## config.mk

```make
export PLATFORM = ihp-sg13g2
export DESIGN_NAME = conv_encoder
export DESIGN_NICKNAME = d
export VERILOG_FILES = /design/src/rtl/conv_pkg.sv /design/src/rtl/conv_parity.sv /design/src/rtl/conv_encoder.sv
export SDC_FILE = /design/constraint.sdc
export NUM_CORES = 1
export LEC_CHECK = 0
export ABC_CLOCK_PERIOD_IN_PS = 1080
export BUFFER_PORTS_ARGS = -buffer_cell sg13g2_buf_2
export CORE_AREA = 18 18 81 84
export CTS_BUF_LIST = sg13g2_buf_8
export CTS_CLUSTER_DIAMETER = 60
export DETAILED_ROUTE_END_ITERATION = 8
export DIE_AREA = 0 0 99 102
export PLACE_DENSITY_LB_ADDON = 0.12
export SYNTH_ARGS = -nofsm -noshare
export SYNTH_HDL_FRONTEND = slang
export SYNTH_HIERARCHICAL = 1
export SYNTH_SLANG_ARGS = --single-unit
```

## constraint.sdc

```tcl
create_clock -name clk -period 1.08 [get_ports clk]
set_input_delay 0.216 -clock clk [delete_from_list [all_inputs] [get_ports clk]]
set_output_delay 0.216 -clock clk [all_outputs]
set_load 0.01 [all_outputs]
```

## src/rtl/conv_pkg.sv

```systemverilog
// ---------------------------------------------------------------------------
// conv_pkg -- shared constants for the K=7, rate-1/2 convolutional encoder.
//
// Contents:
//   K, TAIL_LEN_DEF    constraint length and default zero-tail length (K-1)
//   G1, G2             generator polynomials (171 / 133 octal)
//   ST_*               FSM state encodings used by conv_encoder
//   conv_tap()         parity of one generator against (u, history)
// ---------------------------------------------------------------------------
package conv_pkg;

   localparam int K            = 7;
   localparam int TAIL_LEN_DEF = K - 1;

   localparam logic [6:0] G1 = 7'o171;
   localparam logic [6:0] G2 = 7'o133;

   localparam logic [2:0] ST_IDLE   = 3'd0;
   localparam logic [2:0] ST_SHOW_X = 3'd1;
   localparam logic [2:0] ST_SHOW_Y = 3'd2;
   localparam logic [2:0] ST_TAIL_X = 3'd3;
   localparam logic [2:0] ST_TAIL_Y = 3'd4;

   // Generator MSB taps the incoming bit u, the next bit taps s[0] (newest),
   // down to the LSB which taps s[5] (oldest).
   function automatic logic conv_tap(input logic [6:0] g, input logic u,
                                     input logic [5:0] s);
      logic [6:0] reg_v;
      reg_v = {u, s[0], s[1], s[2], s[3], s[4], s[5]};
      return ^(g & reg_v);
   endfunction

endpackage

```

## src/rtl/conv_parity.sv

```systemverilog
// ---------------------------------------------------------------------------
// conv_parity -- combinational X/Y parity for the K=7 convolutional code.
//
// Ports:
//   u   in   incoming bit
//   s   in   6-bit history, s[0] newest
//   x   out  G1 parity (u^s0^s1^s2^s5)
//   y   out  G2 parity (u^s1^s2^s4^s5)
// ---------------------------------------------------------------------------
module conv_parity
   import conv_pkg::*;
(
   input  logic       u,
   input  logic [5:0] s,
   output logic       x,
   output logic       y
);

   assign x = conv_tap(G1, u, s);
   assign y = conv_tap(G2, u, s);

endmodule

```

## src/rtl/conv_encoder.sv

```systemverilog
// ---------------------------------------------------------------------------
// conv_encoder -- serial K=7 convolutional encoder (G1=171 -> X, G2=133 -> Y)
// with a zero tail of TAIL_LEN bits appended after the frame's last bit.
// Coded bits leave serially, X then Y, one cycle after the input accept.
//
// Optional feature: define CONV_PUNCTURE_EN to add port rate_sel
// (0 = rate 1/2, 1 = rate 2/3, captured at the frame's first accept).
//
// Ports:
//   clk        in   clock, rising edge
//   reset      in   synchronous active-high reset
//   in_bits    in   data bit
//   in_valid   in   in_bits valid
//   in_last    in   in_bits is the final data bit of the frame
//   rate_sel   in   (CONV_PUNCTURE_EN only) puncture select
//   in_ready   out  encoder takes a bit this cycle
//   out_bits   out  coded bit
//   out_valid  out  out_bits valid
//   out_last   out  final coded bit of the frame
// ---------------------------------------------------------------------------
module conv_encoder
   import conv_pkg::*;
#(
   parameter int TAIL_LEN = TAIL_LEN_DEF
)
(
   input  logic clk,
   input  logic reset,
   input  logic in_bits,
   input  logic in_valid,
   input  logic in_last,
`ifdef CONV_PUNCTURE_EN
   input  logic rate_sel,
`endif
   output logic in_ready,
   output logic out_bits,
   output logic out_valid,
   output logic out_last
);

   localparam logic [2:0] TAIL_LAST = 3'(TAIL_LEN);

   logic [2:0] state_r;
   logic [5:0] hist_r;
   logic       y_hold_r;
   logic       last_r;
   logic [2:0] tail_cnt_r;

   logic       accept_s;
   logic       load_tail_s;
   logic       load_bit_s;
   logic       u_s;
   logic       x_s;
   logic       y_s;
   logic       puncture_s;
   logic [2:0] tail_nxt_s;

   // Ready is withheld in SHOW_Y once in_last was taken: the tail starts there.
   assign in_ready    = (state_r == ST_IDLE) |
                        ((state_r == ST_SHOW_Y) & ~last_r);
   assign accept_s    = in_valid & in_ready;
   assign load_tail_s = ((state_r == ST_SHOW_Y) & last_r) |
                        ((state_r == ST_TAIL_Y) & (tail_cnt_r != TAIL_LAST));
   assign load_bit_s  = accept_s | load_tail_s;
   assign u_s         = accept_s ? in_bits : 1'b0;
   assign tail_nxt_s  = (state_r == ST_SHOW_Y) ? 3'd1 : (tail_cnt_r + 3'd1);

   conv_parity u_parity (
      .u (u_s),
      .s (hist_r),
      .x (x_s),
      .y (y_s)
   );

`ifdef CONV_PUNCTURE_EN
   logic phase_r;
   logic rate_r;
   logic in_frame_r;
   logic end_frame_s;

   // Phase is 0 at every frame's first bit, so a stale rate_r never punctures it.
   assign puncture_s  = rate_r & phase_r;
   assign end_frame_s = (state_r == ST_TAIL_Y) & (tail_cnt_r == TAIL_LAST);

   // Puncture phase and per-frame rate capture.
   always_ff @(posedge clk) begin
      if (reset) begin
         phase_r    <= 1'b0;
         rate_r     <= 1'b0;
         in_frame_r <= 1'b0;
      end else if (end_frame_s) begin
         phase_r    <= 1'b0;
         in_frame_r <= 1'b0;
      end else if (load_bit_s) begin
         phase_r    <= ~phase_r;
         in_frame_r <= 1'b1;
         if (!in_frame_r) begin
            rate_r <= rate_sel;
         end
      end
   end
`else
   assign puncture_s = 1'b0;
`endif

   // Encoder FSM, history shift register and registered serial output.
   always_ff @(posedge clk) begin
      if (reset) begin
         state_r    <= ST_IDLE;
         hist_r     <= 6'd0;
         y_hold_r   <= 1'b0;
         last_r     <= 1'b0;
         tail_cnt_r <= 3'd0;
         out_bits   <= 1'b0;
         out_valid  <= 1'b0;
         out_last   <= 1'b0;
      end else if (load_bit_s) begin
         // New data or tail bit: present X now and park Y for the next cycle.
         hist_r    <= {hist_r[4:0], u_s};
         y_hold_r  <= y_s;
         last_r    <= accept_s & in_last;
         out_valid <= 1'b1;
         if (load_tail_s) begin
            tail_cnt_r <= tail_nxt_s;
         end else begin
            tail_cnt_r <= tail_cnt_r;
         end
         if (puncture_s) begin
            out_bits <= y_s;
            out_last <= load_tail_s & (tail_nxt_s == TAIL_LAST);
            state_r  <= load_tail_s ? ST_TAIL_Y : ST_SHOW_Y;
         end else begin
            out_bits <= x_s;
            out_last <= 1'b0;
            state_r  <= load_tail_s ? ST_TAIL_X : ST_SHOW_X;
         end
      end else begin
         case (state_r)
            ST_SHOW_X: begin
               out_bits <= y_hold_r;
               state_r  <= ST_SHOW_Y;
            end
            ST_TAIL_X: begin
               out_bits <= y_hold_r;
               out_last <= (tail_cnt_r == TAIL_LAST);
               state_r  <= ST_TAIL_Y;
            end
            ST_TAIL_Y: begin
               // Tail complete: next frame starts from the zero state.
               state_r    <= ST_IDLE;
               hist_r     <= 6'd0;
               tail_cnt_r <= 3'd0;
               out_bits   <= 1'b0;
               out_valid  <= 1'b0;
               out_last   <= 1'b0;
            end
            ST_IDLE, ST_SHOW_Y: begin
               // Upstream starved: pause output, history kept mid-frame.
               state_r   <= ST_IDLE;
               out_bits  <= 1'b0;
               out_valid <= 1'b0;
               out_last  <= 1'b0;
            end
            default: begin
               state_r    <= ST_IDLE;
               hist_r     <= 6'd0;
               last_r     <= 1'b0;
               tail_cnt_r <= 3'd0;
               out_bits   <= 1'b0;
               out_valid  <= 1'b0;
               out_last   <= 1'b0;
            end
         endcase
      end
   end

endmodule

```

## ihp-sg13g2_excerpts/config.mk

```make
# Excerpt of ihp-sg13g2/config.mk
# The design's config.mk overrides what is set with ?=.
export DONT_USE_CELLS += \
sg13g2_lgcp_1 \
sg13g2_sighold \
sg13g2_slgcp_1 \
sg13g2_dfrbp_2
export IO_PLACER_V ?= Metal2
export IO_PLACER_H ?= Metal3
export MIN_ROUTING_LAYER    ?= Metal2
export MAX_ROUTING_LAYER    ?= Metal5
```

## ihp-sg13g2_excerpts/tech.lef

```lef
# Excerpt of ihp-sg13g2/lef/sg13g2_tech.lef
LAYER Metal1
  TYPE ROUTING ;
  DIRECTION HORIZONTAL ;
  PITCH 0.42 ;
  WIDTH 0.16 ;
END Metal1
LAYER Metal2
  TYPE ROUTING ;
  DIRECTION VERTICAL ;
  PITCH 0.48 ;
  WIDTH 0.20 ;
END Metal2
LAYER Metal3
  TYPE ROUTING ;
  DIRECTION HORIZONTAL ;
  PITCH 0.42 ;
  WIDTH 0.20 ;
END Metal3
LAYER Metal4
  TYPE ROUTING ;
  DIRECTION VERTICAL ;
  PITCH 0.48 ;
  WIDTH 0.20 ;
END Metal4
LAYER Metal5
  TYPE ROUTING ;
  DIRECTION HORIZONTAL ;
  PITCH 0.42 ;
  WIDTH 0.20 ;
END Metal5
# Excerpt of ihp-sg13g2/lef/sg13g2_stdcell.lef
SITE CoreSite
  CLASS CORE ;
  SIZE 0.48 BY 3.78 ;
END CoreSite
```

## ihp-sg13g2_excerpts/setRC.tcl

```tcl
# Excerpt of ihp-sg13g2/setRC.tcl
# Resistance in kohm and capacitance in pF, per um of wire. Final timing uses extracted values instead.
set_layer_rc -layer Metal2 -resistance 2.53519E-03 -capacitance 1.69121E-04
set_layer_rc -layer Metal3 -resistance 1.54329E-03 -capacitance 1.82832E-04
set_layer_rc -layer Metal4 -resistance 6.31424E-04 -capacitance 1.66454E-04
set_layer_rc -layer Metal5 -resistance 6.84051E-04 -capacitance 8.57431E-05
set_wire_rc -signal -resistance 2.07259E-03 -capacitance 1.73072E-04
set_wire_rc -clock -resistance 2.48603E-03 -capacitance 1.44812E-04
```

## ihp-sg13g2_excerpts/cells.lib

```liberty
/* An excerpt, not the whole library; the values are those that the flow read. Cells: for some kinds
   of gate, the type with the most total area after synthesis of the first run. Some cells of the
   worst setup path after layout of the first run are included. Delay tables are given for some arcs
   of that path, cut to the rows and columns near its slews and loads. Of an arc's conditions, only
   those that set its delay on the path are kept. Everything else is left out. */
/* ihp-sg13g2/lib/sg13g2_stdcell_typ_1p20V_25C.lib */
library (sg13g2_stdcell_typ_1p20V_25C) {
  delay_model : table_lookup;
  capacitive_load_unit (1,pf);
  leakage_power_unit : "1pW";
  time_unit : "1ns";
  voltage_unit : "1V";
  input_threshold_pct_fall : 50;
  input_threshold_pct_rise : 50;
  nom_temperature : 25;
  nom_voltage : 1.2;
  output_threshold_pct_fall : 50;
  output_threshold_pct_rise : 50;
  slew_lower_threshold_pct_fall : 20;
  slew_lower_threshold_pct_rise : 20;
  slew_upper_threshold_pct_fall : 80;
  slew_upper_threshold_pct_rise : 80;
  operating_conditions (sg13g2_stdcell_typ_1p20V_25C) {
    process : 1;
    temperature : 25;
    voltage : 1.2;
  }
  lu_table_template (TIMING_DELAY_7x7ds1) {
    variable_1 : input_net_transition;
    variable_2 : total_output_net_capacitance;
  }
  cell (sg13g2_a21oi_1) {
    area : 9.072;
    cell_leakage_power : 114.477;
    pin (Y) {
      direction : "output";
      function : "!((A1*A2)+B1)";
      timing () {
        related_pin : "A1";
        timing_sense : negative_unate;
        timing_type : combinational;
        cell_rise (TIMING_DELAY_7x7ds1) {
          index_1 ("0.0186, 0.0966");
          index_2 ("0.001, 0.0234, 0.039");
          values ( \
            "0.0469102, 0.178703, 0.268736", \
            "0.0726478, 0.211162, 0.301619" \
          );
        }
      }
    }
    pin (A1) {
      direction : "input";
      capacitance : 0.00301392;
    }
    pin (A2) {
      direction : "input";
      capacitance : 0.00304949;
    }
    pin (B1) {
      direction : "input";
      capacitance : 0.00287829;
    }
  }
  cell (sg13g2_dfrbpq_1) {
    area : 48.9888;
    cell_leakage_power : 510.516;
    pin (Q) {
      direction : "output";
      function : "IQ";
    }
    pin (CLK) {
      direction : "input";
      capacitance : 0.00276968;
    }
    pin (D) {
      direction : "input";
      capacitance : 0.00141962;
    }
    pin (RESET_B) {
      direction : "input";
      capacitance : 0.00508666;
    }
    ff (IQ,IQN) {
      clear : "RESET_B'";
      clocked_on : "CLK";
      next_state : "D";
    }
  }
  cell (sg13g2_inv_2) {
    area : 7.2576;
    pin (Y) {
      direction : "output";
      function : "!(A)";
      timing () {
        related_pin : "A";
        timing_sense : negative_unate;
        timing_type : combinational;
        cell_rise (TIMING_DELAY_7x7ds1) {
          index_1 ("0.0186, 0.0966, 0.174");
          index_2 ("0.001, 0.0468");
          values ( \
            "0.0178818, 0.0843021", \
            "0.0336635, 0.126716", \
            "0.0413265, 0.160105" \
          );
        }
      }
    }
    pin (A) {
      direction : "input";
      capacitance : 0.00567488;
    }
  }
  cell (sg13g2_nand3b_1) {
    area : 12.7008;
    cell_leakage_power : 134.524;
    pin (Y) {
      direction : "output";
      function : "!(!A_N*B*C)";
    }
    pin (A_N) {
      direction : "input";
      capacitance : 0.00222256;
    }
    pin (B) {
      direction : "input";
      capacitance : 0.00297309;
    }
    pin (C) {
      direction : "input";
      capacitance : 0.00298984;
    }
  }
  cell (sg13g2_o21ai_1) {
    area : 9.072;
    cell_leakage_power : 126.64;
    pin (Y) {
      direction : "output";
      function : "!((A1+A2)*B1)";
      timing () {
        related_pin : "B1";
        timing_sense : negative_unate;
        timing_type : combinational;
        when : "(!A1 * A2)";
        cell_fall (TIMING_DELAY_7x7ds1) {
          index_1 ("0.0186, 0.0966");
          index_2 ("0.001, 0.0234");
          values ( \
            "0.0305325, 0.125421", \
            "0.0513187, 0.164905" \
          );
        }
      }
    }
    pin (A1) {
      direction : "input";
      capacitance : 0.00337155;
    }
    pin (A2) {
      direction : "input";
      capacitance : 0.0033406;
    }
    pin (B1) {
      direction : "input";
      capacitance : 0.00320963;
    }
  }
  cell (sg13g2_xnor2_1) {
    area : 14.5152;
    cell_leakage_power : 194.767;
    pin (Y) {
      direction : "output";
      function : "!(A^B)";
      timing () {
        related_pin : "A";
        timing_sense : positive_unate;
        timing_type : combinational;
        when : "B";
        cell_rise (TIMING_DELAY_7x7ds1) {
          index_1 ("0.0186, 0.0966, 0.174, 0.3294");
          index_2 ("0.001, 0.0234, 0.039");
          values ( \
            "0.0729248, 0.140903, 0.184162", \
            "0.10391, 0.172873, 0.216345", \
            "0.125105, 0.195179, 0.238819", \
            "0.155739, 0.228027, 0.271689" \
          );
        }
      }
      timing () {
        related_pin : "A";
        timing_sense : non_unate;
        timing_type : combinational;
        cell_rise (TIMING_DELAY_7x7ds1) {
          index_1 ("0.0186, 0.0966, 0.174");
          index_2 ("0.001, 0.0234");
          values ( \
            "0.0543961, 0.186415", \
            "0.0819378, 0.218583", \
            "0.0990472, 0.246367" \
          );
        }
      }
    }
    pin (A) {
      direction : "input";
      capacitance : 0.00562179;
    }
    pin (B) {
      direction : "input";
      capacitance : 0.00508831;
    }
  }
}
```

---- The excerpt's cells in the synthesized netlist of the first run ----
instances and area
  cell                           number  total area (um^2)
  dfrbpq_1                       17      832.8
  a21oi_1                        20      181.4
  nand3b_1                       8       101.6
  o21ai_1                        10      90.7
  xnor2_1                        5       72.6
  inv_2                          1       7.3
  types not in the excerpt (21)  45      451.8
  all cells                      106     1738.2

---- Cell delays on the worst setup path of the routed design of the first run ----
Extracted parasitics: loads include the wires, and delays are computed at the effective capacitance, not at the whole load.
start of the path
  path type ............................... reg2reg
  clock arrival at the launching flip-flop .. 0.1396 ns
arc by arc
  cell      pins      edges         wire delay to the input (ns)  input transition (ns)  fanout  output load (pF)  arc delay (ns)
  dfrbpq_2  CLK to Q  rise to fall  0.0000                        0.0270                 2       0.0100            0.1830
  nor2_2    A to Y    fall to rise  0.0001                        0.0290                 2       0.0072            0.0614
  and3_1    B to X    rise to rise  0.0000                        0.0478                 2       0.0116            0.1464
  nand2_2   B to Y    rise to fall  0.0002                        0.0632                 2       0.0097            0.0675
  inv_2     A to Y    fall to rise  0.0001                        0.0434                 1       0.0071            0.0329
  xnor2_1   A to Y    rise to rise  0.0001                        0.0258                 1       0.0081            0.0987
  xnor2_1   A to Y    rise to rise  0.0001                        0.0997                 2       0.0137            0.1602
  xnor2_1   A to Y    rise to rise  0.0002                        0.1435                 1       0.0063            0.1333
  o21ai_1   B1 to Y   rise to fall  0.0001                        0.0901                 1       0.0042            0.0657
  a21oi_1   A1 to Y   fall to rise  0.0000                        0.0481                 1       0.0021            0.0631
end of the path
  data arrival time ....................... 1.1525 ns
  required time ........................... 1.0931 ns
  path slack .............................. -0.0595 ns

==> results of run 1 <==
[cell families (layout without fill, tap and decap cells)]
| kind of cell | after synthesis | count (layout) | share of synthesized area (%) |
|---|---|---|---|
| other | 1 | 17 | 0.4175 |
| AOI/OAI and AO/OA | 33 | 33 | 18.06 |
| DFF | 17 | 17 | 47.91 |
| and+or+nand+nor | 40 | 40 | 22.76 |
| xor gates and xnor gates | 5 | 5 | 4.175 |
| buffers and inverters | 10 | 40 | 6.681 |
[final timing paths]
check	from	end	slack [ns]
max	state_r[2]	y_hold_r	-0.06
min	reset	hist_r[4]	0.22
max reg2reg	state_r[2]	y_hold_r	-0.06
min reg2reg	out_valid	out_valid	0.29
[power groups by stage]
stage	clock network, W	registers [W]	logic (W)
5_1_grt	0.000576	0.000884	0.000115
3_3_place_gp	0	0.000889	0.0000948
2_1_floorplan	0	0.000892	0.0000704
3_5_place_dp	0	0.000889	0.0000946
6_report	0.000531	0.000882	0.000103
4_1_cts	0.000542	0.000882	0.000101
[layer usage]
layer / global-route usage [%] / share of wire, % / vias to the layer above / wire length [µm]
Metal5: 0 / 0 / - / 0
Metal4: 0 / 2.0 / 0 / 55
Metal3: 6.726 / 45 / 17 / 1244
Metal2: 11.38 / 53 / 368 / 1482
Metal1: - / - / 454 / -
[synthesized netlist by cell type]
master	n
nor4_1	1
and3_1	1
buf_1	3
nand2_1	7
dfrbpq_1	17
and3_2	1
nor2_2	1
a21oi_1	20
a221oi_1	1
buf_8	3
xnor2_1	5
o21ai_1	10
nand4_1	1
nand3_1	2
nor2_1	5
tiehi	1
nor2b_2	2
nand2b_2	1
a21o_1	1
nor2b_1	2
nand3b_1	8
nand2b_1	4
a21oi_2	1
and2_1	1
inv_2	1
inv_1	3
nor3_1	3
[what timing repair did]
| item | CTS | global route |
|---|---|---|
| hold buffers | 0 | 0 |
| setup buffers | 7 | 2 |
| endpoints found under the setup margin | 2 | 10 |
| pin swaps | 2 | 5 |
| resized for setup | 0 | 3 |
[layout make-up]
cell class / count / area [µm²] / area share (%)
sequential: 17 / 836.4 / 38.97
multi-input combinational: 78 / 789.3 / 36.77
timing repair buffer: 28 / 237.7 / 11.07
tie: 17 / 123.4 / 5.748
clock buffer: 5 / 117.9 / 5.494
inverter: 4 / 25.40 / 1.183
clock inverter: 3 / 16.33 / 0.7608
[critical path, stage by stage, from the launching register on]
cell and delay [ns]:
dfrbpq_2 0.18, nor2_2 0.06, and3_1 0.15, nand2_2 0.07, inv_2 0.03, xnor2_1 0.10, xnor2_1 0.16, xnor2_1 0.13
o21ai_1 0.07, a21oi_1 0.06
[registers in the layout, indices dropped and copies added (netlist names)]
register    cells
hist_r          6
state_r         3
tail_cnt_r      3
last_r          1
out_bits        1
out_last        1
out_valid       1
y_hold_r        1
[per-stage QoR]
stage / utilization [%] / power (W) / hold WS (ns) / cell area, µm²
floorplan: - / 0.0009620 / 0.2773 / 1862
CTS: 53.35 / 0.001525 / 0.2158 / 2139
finish: 53.53 / 0.001516 / 0.2150 / 2146
global route: 53.53 / 0.001574 / 0.2246 / 2146
detailed placement: 48.73 / 0.0009836 / 0.2910 / 1954
global placement: 48.73 / 0.0009837 / 0.2913 / 1954
==> results_dict.tcl, run 1 <==
set metrics [dict create \
    hpwlAfterDp_mm 2.011 \
    maxCapViolCount 0 \
    drive_gt1_share_pct 18.42 \
    switching_share_pct 16.31 \
    synthDistinctLibCells 27 \
    cts_tree "built" \
    n_tap_cell 0 \
    power_frac_comb_pct 6.8 \
    power_density_mw_per_mm2 706.4 \
    syn_area_per_cell_um2 16.40 \
    cts.clk_slew.worst_paths_ns 0.03 \
    die_x_um 99 \
    criticalPathCategory "register to register" \
    viasPerCell 5.520 \
    dr.pass1.iters 4 \
    overflow 0 \
    grt_usage_pct 4.412 \
    dieArea_mm2 0.01010 \
    gp_congestion 0.4545 \
    rows 17 \
    synth_top_cell_area_share_pct 47.91 \
    timing.final.ws_setup_ns -0.05946 \
    root_buffer "buf_8" \
    worstPathRequired_ns 1.09 \
    grt_max_degree 9 \
    start_util_pct 43.35 \
    tightest_slew_ns 0.1623 \
    rsz0062_at_grt "yes" \
    synth_top_area_cell "dfrbpq_1" \
    synth_area_leaders "dfrbpq_1, a21oi_1, nand3b_1" \
    clock_power_share_pct 35.0 \
    r2r_cells 9 \
    seqPwrFrac_pct 58.2 \
    grt_pass1_vias 835 \
    final_cell_mix "a21oi_1, tiehi, buf_1" \
    slew_violations 0 \
    dp.cells 137 \
    finalSetupViolations 3 \
    cts_max_level 2 \
    final_cell_count_no_fill 152 \
    nets 156 \
    drt_iter0_drc 30 \
    fanout_violations 0 \
    fin_crit_sh_pct 105.5 \
    p_switching_w 0.0002473 \
    cts_sinks 17 \
    grt_first_pass_wirelength_mm 4.795 \
    fmax_ghz 0.8776 \
    n_antenna_cell 0 \
    cts-buffers-inserted 5 \
    antenna_found_initial 0 \
    fillers 240 \
    cts_buffer_depth 2 \
    min_path_cells 2 \
    ant_nets 0 \
    path_max_fanout 2 \
    drc 0 \
    syn2layout_area_growth_pct 23.49 \
    core_area_mm2 0.004010 \
    power.leakage_nw 123.8 \
    fin_skew_ns 0.003384 \
    routed_wl_mm 2.781 \
    clk_latency_ns 0.14 \
    portBuffers 8 \
    yosysSeqAreaShare_pct 47.91 \
    hold_violations 0 \
    synth-seq-cells 17 \
    hp-class "input port to register" \
    syn-cell-area_mm2 0.001738 \
    peakVddDrop_mv 3.267 \
    intPower_w 0.001269 \
    end_kind "register" \
    fp.dieH_um 102 \
    postSynthCellCount 106 \
    startpoint_type "register" \
    worstPathArrival_ns 1.15 \
    tns_ns -0.1238 \
    max-slew-margin-rel_pct 93.53 \
    run_status "finished with violations" \
    violations "setup timing" \
    wl_per_cell_um 18.30 \
    io_pins 9 \
    fin_crit_ns 1.139 \
    dr_total_vias 839 \
    ys_warn_count 4 \
    final_common_cell "a21oi_1" \
    dp_slack_ns -0.04944 \
]
(Power assumes the default switching activity.)
==> inputs of run 2 (changes only) <==
--- a/config.mk
+++ b/config.mk
@@ -8,7 +8,7 @@
 export ABC_CLOCK_PERIOD_IN_PS = 1080
 export BUFFER_PORTS_ARGS = -buffer_cell sg13g2_buf_2
 export CORE_AREA = 18 18 81 84
-export CTS_BUF_LIST = sg13g2_buf_8
+export CTS_BUF_LIST = sg13g2_buf_2 sg13g2_buf_4 sg13g2_buf_8
 export CTS_CLUSTER_DIAMETER = 60
 export DETAILED_ROUTE_END_ITERATION = 8
 export DIE_AREA = 0 0 99 102
==> run 2 against run 1 <==
Effect of this change: sequential power is 0.7% lower; register-to-register slack got worse by 0.02 ns; cell count unchanged; design area shrank 3.3%; critical endpoint unchanged; largest power group unchanged; setup slack lost 0.017 ns; combinational power hardly changed; clock-buffer cell count stayed put; the flow still finishes with violations (setup timing); flip-flop and latch count is the same; global-route usage fell by 0.083 points; clock power is 53% lower; routed wire length fell by 0.43%.
==> results_dict.tcl, run 2 (same netlist as run 1, synthesis figures left out) <==
set metrics [dict create \
    run_status "finished with violations" \
    violations "setup timing" \
    fin_skew_ns 0.01359 \
    r2r-start "state_r[0]" \
    n_tap_cell 0 \
    min_from "reset" \
    drc 0 \
    routed_wl_mm 2.769 \
    min_path_cells 2 \
    rsz0062_at_grt "yes" \
    hp-class "input port to register" \
    finalSetupViolations 3 \
    path_max_fanout 2 \
    overflow 0 \
    fp.dieH_um 102 \
    r2r_end "y_hold_r" \
    max-slew-margin-rel_pct 93.45 \
    hold_violations 0 \
    timing.final.ws_setup_ns -0.07637 \
    min_to "hist_r[3]" \
    slowest_stage "dfrbpq_2" \
    n_antenna_cell 0 \
    ctsHoldBuffers 0 \
    grt_first_pass_wirelength_mm 4.752 \
    cts_sinks 17 \
    drive_gt1_share_pct 19.08 \
    metal3_length_mm 1.280 \
    top_layer "Metal4" \
    drt_iter0_drc 43 \
    cts-buffers-inserted 5 \
    top_regs "hist_r: 6 flops, state_r: 3 flops, tail_cnt_r: 3 flops" \
    grt_usage_pct 4.328 \
    power.leakage_nw 124.9 \
    grt_max_degree 9 \
    cts_max_level 2 \
    reg2reg_slack_ns -0.08 \
    nets 156 \
    crit_buf_inv 1 \
    fin_crit_sh_pct 107.1 \
    peakVddDrop_mv 2.270 \
    power_density_mw_per_mm2 591.4 \
    root_buffer "buf_2" \
    critical-path-max-stage-delay_ns 0.20 \
    fmax_ghz 0.8648 \
    startpoint_type "register" \
    largest_reg_flops 6 \
    portBuffers 8 \
    cp_top_family "XOR/XNOR gates" \
    fin_util_pct 51.76 \
    cts_buffer_depth 2 \
    place_area_mm2 0.001954 \
    cts.clk_slew.worst_paths_ns 0.06 \
    gp_congestion 0.4545 \
    max_flop_register "hist_r" \
    core_area_mm2 0.004010 \
    holdWs_ns 0.1655 \
    tns_ns -0.1471 \
    grt_pass1_vias 841 \
    fanout_violations 0 \
    power_w 0.001228 \
    finalInstanceArea_mm2 0.002076 \
    crit_chain "nor2_2, and3_1, nand2_2, inv_2, xnor2_1, xnor2_1, xnor2_1, o21ai_1, a21oi_1" \
    dr_total_vias 839 \
    maxCapViolCount 0 \
    drt-metal2-wl_mm 1.382 \
    r2r_cells 9 \
    hpwlAfterDp_mm 2.011 \
    wl_per_cell_um 18.22 \
    wl_metal4_um 105 \
    start_util_pct 43.35 \
    cp_common_cell "xnor2_1" \
    dieArea_mm2 0.01010 \
    die_x_um 99 \
    tightest_slew_ns 0.1643 \
    final_cell_mix "a21oi_1, tiehi, buf_1" \
    io_pins 9 \
    ant_nets 0 \
    viasPerCell 5.520 \
    dr.pass1.iters 5 \
    cts_tree "built" \
    syn2layout_area_growth_pct 19.42 \
    clk_latency_ns 0.19 \
    end_kind "register" \
    rows 17 \
    worstPathArrival_ns 1.22 \
    antenna_found_initial 0 \
    final_common_cell "a21oi_1" \
    fin_crit_ns 1.156 \
    criticalPathCategory "register to register" \
    worstPathRequired_ns 1.15 \
    slew_violations 0 \
]
## run 2: cell count changes in the layout (fill, tap and decap cells not counted)
cell / before / now
dfrbpq_1: 15 / 14
buf_8: 6 / 1
buf_2: 10 / 15
dfrbpq_2: 2 / 3
## run 2: area by class of cell
cell class / instances / area [µm²]
timing repair buffer: 28 / 237.7
clock inverter: 3 / 16.33
sequential: 17 / 838.3
multi-input combinational: 78 / 789.3
fill: 251 / 1934
inverter: 4 / 25.40
tie: 17 / 123.4
clock buffer: 5 / 45.36
## run 2: worst max-delay path by stage
stage	from	end	slack, ns	cells past startpoint
detailed placement	in_valid	out_bits	-0.05	9
finish	state_r[0]	y_hold_r	-0.08	9
floorplan	state_r[0]	y_hold_r	-0.04	9
global placement	in_valid	out_bits	-0.03	9
global route	state_r[2]	y_hold_r	-0.18	9
CTS	state_r[0]	out_bits	-0.02	9
## run 2: repair_timing
action                                 4_1_cts  5_1_grt
setup endpoints to repair                    2       13
pin swaps                                    2        4
setup buffers                                7        2
gates resized for setup                      1        3
endpoints found under the hold margin        0        0
## run 2: through the flow
step,worst slack [ns],instances
CTS,-0.01571,152
global placement,-0.03276,137
finish,-0.07637,152
detailed placement,-0.04944,137
global route,-0.1839,152
floorplan,-0.04417,122
## run 2: per-layer routing
layer   global-route usage (%)  vias up
Metal5                       0        -
Metal4                       0        0
Metal3                   6.763       19
Metal2                   10.95      369
Metal1                       -      451
## run 2: where the power goes
| group | total [W] | internal, W | switching, W |
|---|---|---|---|
| clock network | 0.000249 | 0.000100 | 0.000149 |
| logic | 0.000103 | 0.0000443 | 0.0000587 |
| registers | 0.000876 | 0.000869 | 0.00000637 |
| total | 0.00123 | 0.00101 | 0.000214 |
==> inputs of run 3 (changes only) <==
--- a/config.mk
+++ b/config.mk
@@ -7,11 +7,12 @@
 export LEC_CHECK = 0
 export ABC_CLOCK_PERIOD_IN_PS = 1080
 export BUFFER_PORTS_ARGS = -buffer_cell sg13g2_buf_2
-export CORE_AREA = 18 18 81 84
+export CELL_PAD_IN_SITES_DETAIL_PLACEMENT = 1
+export CELL_PAD_IN_SITES_GLOBAL_PLACEMENT = 2
+export CORE_UTILIZATION = 36
 export CTS_BUF_LIST = sg13g2_buf_2 sg13g2_buf_4 sg13g2_buf_8
 export CTS_CLUSTER_DIAMETER = 60
 export DETAILED_ROUTE_END_ITERATION = 8
-export DIE_AREA = 0 0 99 102
 export PLACE_DENSITY_LB_ADDON = 0.12
 export SYNTH_ARGS = -nofsm -noshare
 export SYNTH_HDL_FRONTEND = slang
==> run 3 against run 2 <==
Effect of this change: the run still ends with setup timing unresolved; sequential share of layout area up 0.40 points; clock skew shrank 0.0078 ns; non-clock buffer count fell by 3; combinational power about the same; worst hold slack barely moved; core utilization fell by 8.2 points; die area grew 8.1%; flip-flop and latch count unchanged; global-route usage increased by 0.22 points; design area down 1.4%; critical path type unchanged; first-iteration DRC count shrank 58%; clock power barely moved.
==> results_dict.tcl, run 3 (same netlist as run 1, synthesis figures left out) <==
set metrics [dict create \
    run_status "finished with violations" \
    violations "setup timing" \
    n_antenna_cell 0 \
    hpwlAfterDp_mm 2.474 \
    seqPwrFrac_pct 71.3 \
    drt-metal2-wl_mm 1.690 \
    finalInstanceArea_mm2 0.002047 \
    finalSetupViolations 2 \
    drt_iter0_drc 18 \
    clk_latency_ns 0.18 \
    grt_pass1_vias 941 \
    overflow 0 \
    power_frac_comb_pct 8.4 \
    hp-class "input port to register" \
    tns_ns -0.06517 \
    grt_first_pass_wirelength_mm 5.428 \
    wl_per_cell_um 21.55 \
    n_tap_cell 0 \
    fmax_ghz 0.8913 \
    cts_sinks 17 \
    power.leakage_nw 158.9 \
    fin_crit_ns 1.122 \
    startpoint_type "register" \
    power_w 0.001227 \
    routed_wl_mm 3.211 \
    wl_metal4_um 61 \
    antenna_found_initial 0 \
    postCtsSetupRepairBufs 0 \
    cts_tree "built" \
    gp_congestion 0.4534 \
    max_flop_register "hist_r" \
    ant_nets 0 \
    fanout_violations 0 \
    rows 18 \
    end_kind "register" \
    largest_reg_flops 6 \
    tightest_slew_ns 0.1727 \
    metal3_length_mm 1.453 \
    core_area_mm2 0.004703 \
    criticalPathCategory "register to register" \
    slew_violations 0 \
    holdWs_ns 0.1660 \
    cts_buffer_depth 2 \
    peakVddDrop_mv 3.588 \
    grt_usage_pct 4.544 \
    cts_max_level 2 \
    viasPerCell 5.490 \
    worstPathRequired_ns 1.14 \
    dieArea_mm2 0.01092 \
    maxCapViolCount 0 \
    fin_skew_ns 0.005763 \
    final_cell_mix "a21oi_1, tiehi, dfrbpq_1" \
    start_util_pct 36.96 \
    clock_power_share_pct 20.3 \
    power_density_mw_per_mm2 599.3 \
    hold_violations 0 \
    grt_max_degree 9 \
    place_area_mm2 0.001981 \
    drive_gt1_share_pct 17.45 \
    path_max_fanout 2 \
    rsz0062_at_grt "yes" \
    max-slew-margin-rel_pct 93.11 \
    switching_share_pct 17.61 \
    final_common_cell "a21oi_1" \
    dr.pass1.iters 4 \
    io_pins 9 \
    top_regs "hist_r: 6 flops, state_r: 3 flops, tail_cnt_r: 3 flops" \
    dr_total_vias 818 \
    nets 153 \
    cts-buffers-inserted 5 \
    fp.dieH_um 104.5 \
    top_layer "Metal5" \
    portBuffers 8 \
    timing.final.ws_setup_ns -0.04199 \
    worstPathArrival_ns 1.18 \
    p_switching_w 0.0002160 \
    die_x_um 104.5 \
    fin_crit_sh_pct 103.9 \
    cts.clk_slew.worst_paths_ns 0.06 \
    drc 0 \
    root_buffer "buf_2" \
    intPower_w 0.001010 \
    dp_slack_ns -0.05660 \
    syn2layout_area_growth_pct 17.75 \
]
-- run 3: timing repair --
| action | CTS | global route |
|---|---|---|
| gates resized for setup | 0 | 2 |
| pin swaps | 2 | 1 |
| hold buffers | 0 | 0 |
| setup endpoints to repair | 2 | 9 |
-- run 3: critical path: stages (launching register included) --
cell	delay, ns
dfrbpq_2	0.20
nor2_2	0.08
and3_1	0.14
nand2_2	0.06
inv_2	0.03
xnor2_1	0.09
xnor2_1	0.14
xnor2_1	0.12
o21ai_1	0.07
a21oi_1	0.07
-- run 3: cell type report --
type                    count  area [µm²]
multi-input cells          78       785.6
clock buffers               5       45.36
clock inverters             3       16.33
flip-flops and latches     17       834.6
repair buffers             25       215.9
fillers                   351        2656
inverters                   4       25.40
tie cells                  17       123.4
-- run 3: final timing paths --
path	startpoint	endpoint	slack, ns	depth (start not counted)
max	state_r[0]	out_bits	-0.04	9
min	reset	out_valid	0.17	2
max reg2reg	state_r[0]	out_bits	-0.04	9
min reg2reg	out_valid	out_valid	0.31	2
-- run 3: per-stage QoR --
step	utilization, %	cells
after CTS	43.44	149
after global routing	43.52	149
after global placement	42.13	141
after detailed placement	42.13	141
final	43.52	149
after floorplan	-	122
-- run 3: routing by layer --
layer   up-vias  GRT usage (%)
Metal2      360          11.37
Metal4        2              0
Metal3       11          7.313
Metal1      445              -
Metal5        -              0
-- run 3: power by group through the flow --
stage	registers, W	logic (W)	clock network [W]
after floorplan	0.000892	0.0000704	0
after global placement	0.000889	0.0000997	0
after detailed placement	0.000889	0.000102	0
after CTS	0.000874	0.000102	0.000260
after global routing	0.000873	0.000116	0.000289
final	0.000875	0.000103	0.000249
